File: src/rtl/mux4way16_merge.sv
// mux4way16_merge: four-channel valid/ready merge onto one registered, source-tagged output.
//   clk        rising-edge clock
//   reset      synchronous active-high reset
//   in0..in3   channel data, in_valid[i] marks channel i holding a word
//   in_ready   one-hot accept strobe for the granted channel (zero when nothing loads)
//   out        registered output word, out_sel its source channel, out_valid marks it live
//   out_ready  downstream accepts the word this cycle
//   MUX4WAY16_MERGE_RR_EN selects round-robin arbitration; otherwise fixed priority (0 highest).
module mux4way16_merge #(
    parameter int WIDTH = 16
) (
    input  logic             clk,
    input  logic             reset,
    input  logic [WIDTH-1:0] in0,
    input  logic [WIDTH-1:0] in1,
    input  logic [WIDTH-1:0] in2,
    input  logic [WIDTH-1:0] in3,
    input  logic [3:0]       in_valid,
    output logic [3:0]       in_ready,
    output logic [WIDTH-1:0] out,
    output logic [1:0]       out_sel,
    output logic             out_valid,
    input  logic             out_ready
);
    logic [WIDTH-1:0] out_q, out_d;
    logic [1:0]       sel_q, sel_d, last_q, last_d, g;
    logic             valid_q, valid_d, load;
`ifdef MUX4WAY16_MERGE_RR_EN
    // Scan offsets from far to near so the channel just after last_q wins;
    // offset 4 wraps back to last_q itself as the lowest-priority candidate.
    always_comb begin
        g = last_q;
        for (int k = 4; k >= 1; k--)
            if (in_valid[last_q + 2'(k)]) g = last_q + 2'(k);
    end
`else
    always_comb g = in_valid[0] ? 2'd0 : in_valid[1] ? 2'd1 : in_valid[2] ? 2'd2 : 2'd3;
`endif
    // Nothing is accepted during reset so an offered word is never silently lost.
    assign load     = (|in_valid) && (!valid_q || out_ready) && !reset;
    assign in_ready = load ? 4'(1) << g : 4'd0;
    always_comb begin
        out_d   = load ? (g == 2'd0 ? in0 : g == 2'd1 ? in1 : g == 2'd2 ? in2 : in3) : out_q;
        sel_d   = load ? g : sel_q;
        last_d  = load ? g : last_q;
        valid_d = load | (valid_q & ~out_ready);
    end
    always_ff @(posedge clk) begin
        if (reset) begin
            out_q   <= '0;
            sel_q   <= 2'd0;
            last_q  <= 2'd3;
            valid_q <= 1'b0;
        end else begin
            out_q   <= out_d;
            sel_q   <= sel_d;
            last_q  <= last_d;
            valid_q <= valid_d;
        end
    end
    assign out       = out_q;
    assign out_sel   = sel_q;
    assign out_valid = valid_q;
endmodule

File: config.mk
export PLATFORM = ihp-sg13g2
export DESIGN_NAME = mux4way16_merge
export DESIGN_NICKNAME = d
export VERILOG_FILES = /design/src/rtl/mux4way16_merge.sv
export SDC_FILE = /design/constraint.sdc
export NUM_CORES = 1
export LEC_CHECK = 0
export BUFFER_PORTS_ARGS = -buffer_cell sg13g2_buf_4
export CAP_MARGIN = 10
export CORE_UTILIZATION = 40
export DETAILED_ROUTE_END_ITERATION = 12
export PLACE_DENSITY = 0.77
export SYNTH_ARGS = -nofsm -noshare
export SYNTH_HDL_FRONTEND = slang
export SYNTH_SLANG_ARGS = --single-unit
File: constraint.sdc
create_clock -name clk -period 1 [get_ports clk]
set_clock_uncertainty 0.15 [all_clocks]
set_input_delay 0.15 -clock clk [delete_from_list [all_inputs] [get_ports clk]]
set_output_delay 0.15 -clock clk [all_outputs]
set_load 0.05 [all_outputs]
==> results of run 1 <==
==> cells by family after synthesis <==
kind of cell | Yosys count
other cells | 1
simple gates | 62
flops | 19
compound gates | 51
buf+inv | 18
mux | 1
==> report_power, final <==
group | internal [mW] | switching, mW
clock | 0.209 | 0.190
sequential | 1.11 | 0.0245
combinational | 0.373 | 0.305
total | 1.69 | 0.519
==> sequential cells by signal, indices dropped and copies added (netlist names) <==
name	count
out	16
out_valid	1
out_sel	2
==> critical path: stages, from the launching register on <==
cell and delay [ns]:
dfrbpq_2 0.18, nor2b_2 0.09, or3_1 0.16, buf_2 0.09, nor4_2 0.16, buf_8 0.14
==> how the worst max path moves through the flow <==
stage	slack, ns	end	from	depth (start not counted)
global placement	-0.13	in_ready[3]	out_ready	6
global route	-0.36	in_ready[3]	out_valid$_SDFF_PP0_	5
finish	-0.30	in_ready[3]	out_valid$_SDFF_PP0_	5
floorplan	-0.40	in_ready[3]	out_valid$_SDFF_PP0_	5
detailed placement	-0.17	out[13]$_SDFFE_PP0P_	in_valid[0]	7
CTS	-0.31	in_ready[3]	out_valid$_SDFF_PP0_	5
==> synth_stat cells <==
cell and instances:
a21oi_1 18, a221oi_1 15, a22oi_1 1, and2_1 2, buf_1 8, buf_16 2
buf_2 2, buf_8 3, dfrbpq_1 19, inv_1 3, mux2_1 1, nand2_1 17
nand2b_1 16, nand3b_1 16, nor2_1 2, nor2b_1 1, nor2b_2 1, nor4_1 2
nor4_2 1, o21ai_1 17, or2_1 2, or3_1 2, tiehi 1
==> timing repair <==
item                                    in CTS  in global routing
pin swaps                                    4                  1
setup buffers                                3                  1
hold buffers                                 0                  0
endpoints found under the setup margin      21                 22
gates resized for setup                      9                  9
==> per-stage QoR <==
step	total power, mW	setup TNS, ns	std cells
floorplan	1.45	-1.62	170
global placement	1.76	-2.24	291
detailed placement	1.77	-2.87	291
CTS	2.18	-2.03	302
global route	2.30	-4.33	303
finish	2.21	-2.98	303
==> cell usage in the layout, fill, tap and decap left out <==
| cell type | instances |
|---|---|
| o21ai_1 | 17 |
| nor4_2 | 3 |
| nor2b_2 | 2 |
| or2_1 | 2 |
| or3_1 | 2 |
| inv_1 | 4 |
| nor2_2 | 1 |
| mux2_1 | 1 |
| buf_1 | 26 |
| a21oi_1 | 16 |
| nand2_1 | 17 |
| and2_2 | 2 |
| a21oi_2 | 2 |
| buf_8 | 12 |
| nor2_1 | 1 |
| nand3b_1 | 16 |
| buf_2 | 9 |
| tiehi | 19 |
| dfrbpq_1 | 18 |
| buf_4 | 96 |
| a221oi_1 | 15 |
| buf_16 | 4 |
| a22oi_1 | 1 |
| dfrbpq_2 | 1 |
| nand2b_1 | 16 |
==> cell type report <==
| class | instances | area (sq um) | area share [%] |
|---|---|---|---|
| tie | 19 | 138 | 3.10 |
| sequential | 19 | 933 | 21.0 |
| multi-input combinational | 114 | 1220 | 27.5 |
| clock inverter | 1 | 5.44 | 0.123 |
| clock buffer | 7 | 87.1 | 1.96 |
| timing repair buffer | 140 | 2040 | 46.0 |
| inverter | 3 | 16.3 | 0.368 |
==> per-layer routing <==
layer | vias up | part of all wire, %
Metal5 | - | 0
Metal2 | 722 | 55
Metal4 | 0 | 2.6
Metal1 | 848 | -
Metal3 | 40 | 42
==> results.cfg, run 1 <==
[setup_path]
crit_type = flop to primary output
worstPathRequired_ns = 0.70
reg2reg_to = out_sel[1]$_SDFFE_PP0P_
r2r_setup_slack_ns = -0.22
worstPathMaxFanout = 2
start_kind = flop
r2r-start = out_valid$_SDFF_PP0_
ff2ff_path_depth = 8
end_kind = primary output
arrival_ns = 1.00

[timing]
finalCritPeriodShare_pct = 130
finalWorstSetupSlack_ns = -0.298
drv_fanout = 0
min_period_ns = 1.30
rsz0062_at_grt = yes
tightest_slew_ns = 0.174
fin_hold_ws_ns = 0.0398
finalHoldViolCount = 0
fmax_mhz = 771
maxSlewViolCount = 0
finalSetupViolations = 22
slew_headroom_pct = 93.0

[grt]
grt_pass1_vias = 1678
grt_pass1_wl_microns = 11200
grtUsagemetal3_pct = 13.2
grt_overflow_total = 0
grt_use_metal2_pct = 21.1
grt_busiest_layer = Metal2
grt_max_degree = 9
use_metal4_pct = 0
antenna_found_initial = 0
track_usage_pct = 8.32

[final_layout]
area_growth_pct = 87.4
fin_area_sq_um = 4440
layout-drive-gt1-share_pct = 43.6
fin_nets = 373
post-route-util_pct = 81.0
antenna_cells = 0
fill_cells = 229

[pwr]
p_leak_nw = 112
ir_worst_vdd_uv = 3490
powerDensity_nw_per_um2 = 498

[synth]
synthXorXnorAreaFrac_pct = 0
synth_mux_area_share_pct = 0.766
synth_compound_area_share_pct = 23.0
synth_warnings = 1
synth-seq-cells = 19
yosysTopAreaCellShare_pct = 39.3
ys_top_cells_by_area = dfrbpq_1 39%, a221oi_1 9.2%, nand3b_1 8.6%, a21oi_1 6.9%, o21ai_1 6.5%
synth_area_per_cell_sq_um = 15.6
synth_largest_area_cell = dfrbpq_1
netlist_area_sq_um = 2370
ys_types = 23
ys_seq_area_share_pct = 39.3
synth_comb_area_leader = simple AND/OR/NAND/NOR gates
synthCells = 152
synth-simple-area-share_pct = 25.9

[floorplanning]
die_w_microns = 112
dieArea_sq_um = 12500
start_util_pct = 43.2
nWellTaps = 0
rows = 19
core_area_sq_um = 5480
die_h_microns = 112
boundaryPins = 94

[routing]
dr_wl_metal3_microns = 3280
routedWlPerCell_microns = 25.7
drc = 0
drtIter0Drc = 49
ant_nets = 0
first_pass_iters = 4
dr_wl_metal4_microns = 206
finalWirelength_microns = 7780
vias_per_cell = 5.31
drt-metal2-wl_microns = 4300
dr_total_vias = 1610

[worst_hold_path]
hold_class = input port to flop
worstHoldStart = out_ready
min_to = out_valid$_SDFF_PP0_
min_path_cells = 3

[status]
status = complete, but fails checks
violations = negative setup slack

[clock_tree]
cts_buffers = 5
cts_tree = done
cts_sinks = 19
root_buffer = buf_4
cts_htree_levels = 2
clk_latency_ns = 0.19
clockBufferDepth = 2
cts.clk_slew.worst_paths_ns = 0.04

[placement]
pre_cts_slack_ns = -0.174
io_buffers = 93
hpwlAfterDp_microns = 6430
dpl_cell_area_sq_um = 4150
place.gp.congestion = 0.575

[job]
maxCapViolations = 0
(Power assumes the default switching activity.)
==> run 2: changes to the inputs <==
clock period = 1.1 ns   (was 1 ns; I/O delays follow)
==> run 2 against run 1 <==
  * The flow still finishes with violations (negative setup slack)
  * Sequential power shrank 9%
  * Total power down 12%
  * Final cell count decreased by 3.3%
  * Sequential share of layout area up 1.2 points
  * Utilization shrank 4.3 points
  * Critical endpoint unchanged
  * Clock power down 14%
  * First-iteration DRC count increased by 100%
  * Global-route usage is 0.45 points lower
  * Sequential cell count unchanged
  * Critical path depth fell by 1
  * Routed wire length fell by 9.2%
==> results.cfg, run 2 (synthesis results as in run 1) <==
[routing]
first_pass_iters = 4
ant_nets = 0
dr_total_vias = 1472
drtIter0Drc = 99
routedWlPerCell_microns = 24.1
finalWirelength_microns = 7060
drc = 0
vias_per_cell = 5.02

[final_layout]
antenna_cells = 0
final_common_cell = buf_4
fin_nets = 363
fin_cells = 293
layout-drive-gt1-share_pct = 43.3
largest_register_ffs = 16
layout.cells.most_common_list = 96 x buf_4, 19 x tiehi, 18 x a21oi_1, 18 x buf_1, 18 x dfrbpq_1
fill_cells = 255
area_growth_pct = 77.6

[clock_tree]
cts_sinks = 19
cts_tree = done
cts_htree_levels = 2
cts.clk_slew.worst_paths_ns = 0.04
root_buffer = buf_4
cts_buffers = 5
clk_latency_ns = 0.18
clockBufferDepth = 2

[timing]
tightest_slew_ns = 0.174
drv_fanout = 0
fmax_mhz = 823
maxSlewViolCount = 0
rsz0062_at_grt = yes
min_period_ns = 1.22
slew_headroom_pct = 93.0
finalWorstSetupSlack_ns = -0.115
finalHoldViolCount = 0
finalSetupViolations = 21
finalCritPeriodShare_pct = 110
fin_hold_ws_ns = 0.0670

[setup_path]
arrival_ns = 0.90
start_kind = flop
crit_type = flop to primary output
worstPathRequired_ns = 0.78
path_buf_inv = 1
critPathTopFamily = simple AND/OR/NAND/NOR gates
end_kind = primary output
worstSetupPathDepth = 4
ff2ff_path_depth = 8
slowest_delay_ns = 0.19
crit_path_cell_trace = nor2b_2 -> or3_1 -> nor4_2 -> buf_8
cp_slowest_cell = dfrbpq_2
worstPathMaxFanout = 2

[floorplanning]
dieArea_sq_um = 12500
nWellTaps = 0
start_util_pct = 43.2
die_h_microns = 112
die_w_microns = 112
boundaryPins = 94
core_area_sq_um = 5480
rows = 19

[grt]
grt_pass1_vias = 1605
antenna_found_initial = 0
grt_pass1_wl_microns = 10700
grt_overflow_total = 0
grt_max_degree = 9
track_usage_pct = 7.87

[pwr]
finalPower_mw = 1.94
p_leak_nw = 118
powerDensity_nw_per_um2 = 462
ir_worst_vdd_uv = 3070

[placement]
pre_cts_slack_ns = -0.108
placed_cells = 283
place.gp.congestion = 0.553
io_buffers = 93
hpwlAfterDp_microns = 6080

[status]
status = complete, but fails checks
violations = negative setup slack

[worst_hold_path]
hold_class = input port to flop
min_path_cells = 3

[job]
maxCapViolations = 0
[run 2: what timing repair did]
action                     in CTS  in global routing
hold endpoints to repair        0                  0
setup buffers                   1                  1
resized for setup               6                  9
hold buffers                    0                  0
setup endpoints to repair       5                 22
pin swaps                       2                  1
[run 2: tightest hold or removal path, delay by kind of cell]
kind	cells	cell delay [ns]
buffers and inverters	1	0.07
AOI/OAI and AO/OA	1	0.05
and+or+nand+nor	1	0.08
[run 2: per-stage QoR]
stage	utilization, %	TNS (ns)	cell area (sq um)
final	76.8	-1.31	4210
after global routing	76.8	-2.52	4210
after CTS	75.6	-0.859	4140
after detailed placement	72.8	-1.39	3990
after global placement	72.8	-0.629	3990
after floorplan	-	-0.374	2530
[run 2: worst paths after layout]
kind / from / end / slack [ns]
setup reg to reg: out_valid$_SDFF_PP0_ / out_sel[1]$_SDFFE_PP0P_ / -0.10
hold reg to reg: out[5]$_SDFFE_PP0P_ / out[5]$_SDFFE_PP0P_ / 0.15
hold / removal: out_ready / out_valid$_SDFF_PP0_ / 0.07
setup / recovery: out_valid$_SDFF_PP0_ / in_ready[3] / -0.12
[run 2: report_power, final]
group	total [mW]	internal (mW)	switching, mW
clock network	0.346	0.190	0.156
logic	0.566	0.304	0.261
registers	1.03	1.01	0.0222
[run 2: cell type report]
type                            count  area [sq um]  share of cell area, %
Timing Repair Buffer              130          1820                   43.3
Multi-Input combinational cell    114          1210                   28.7
Sequential cell                    19           933                   22.2
Tie cell                           19           138                   3.28
Clock buffer                        7          87.1                   2.07
Inverter                            3          16.3                  0.388
Clock inverter                      1          5.44                  0.129
[run 2: metal layers]
layer	up-vias	global-route usage, %	wire [microns]	part of all wire, %
Metal2	623	20.8	4100	58
Metal1	829	-	-	-
Metal4	0	0	102	1.4
Metal5	-	0	0	0
Metal3	20	11.8	2860	40
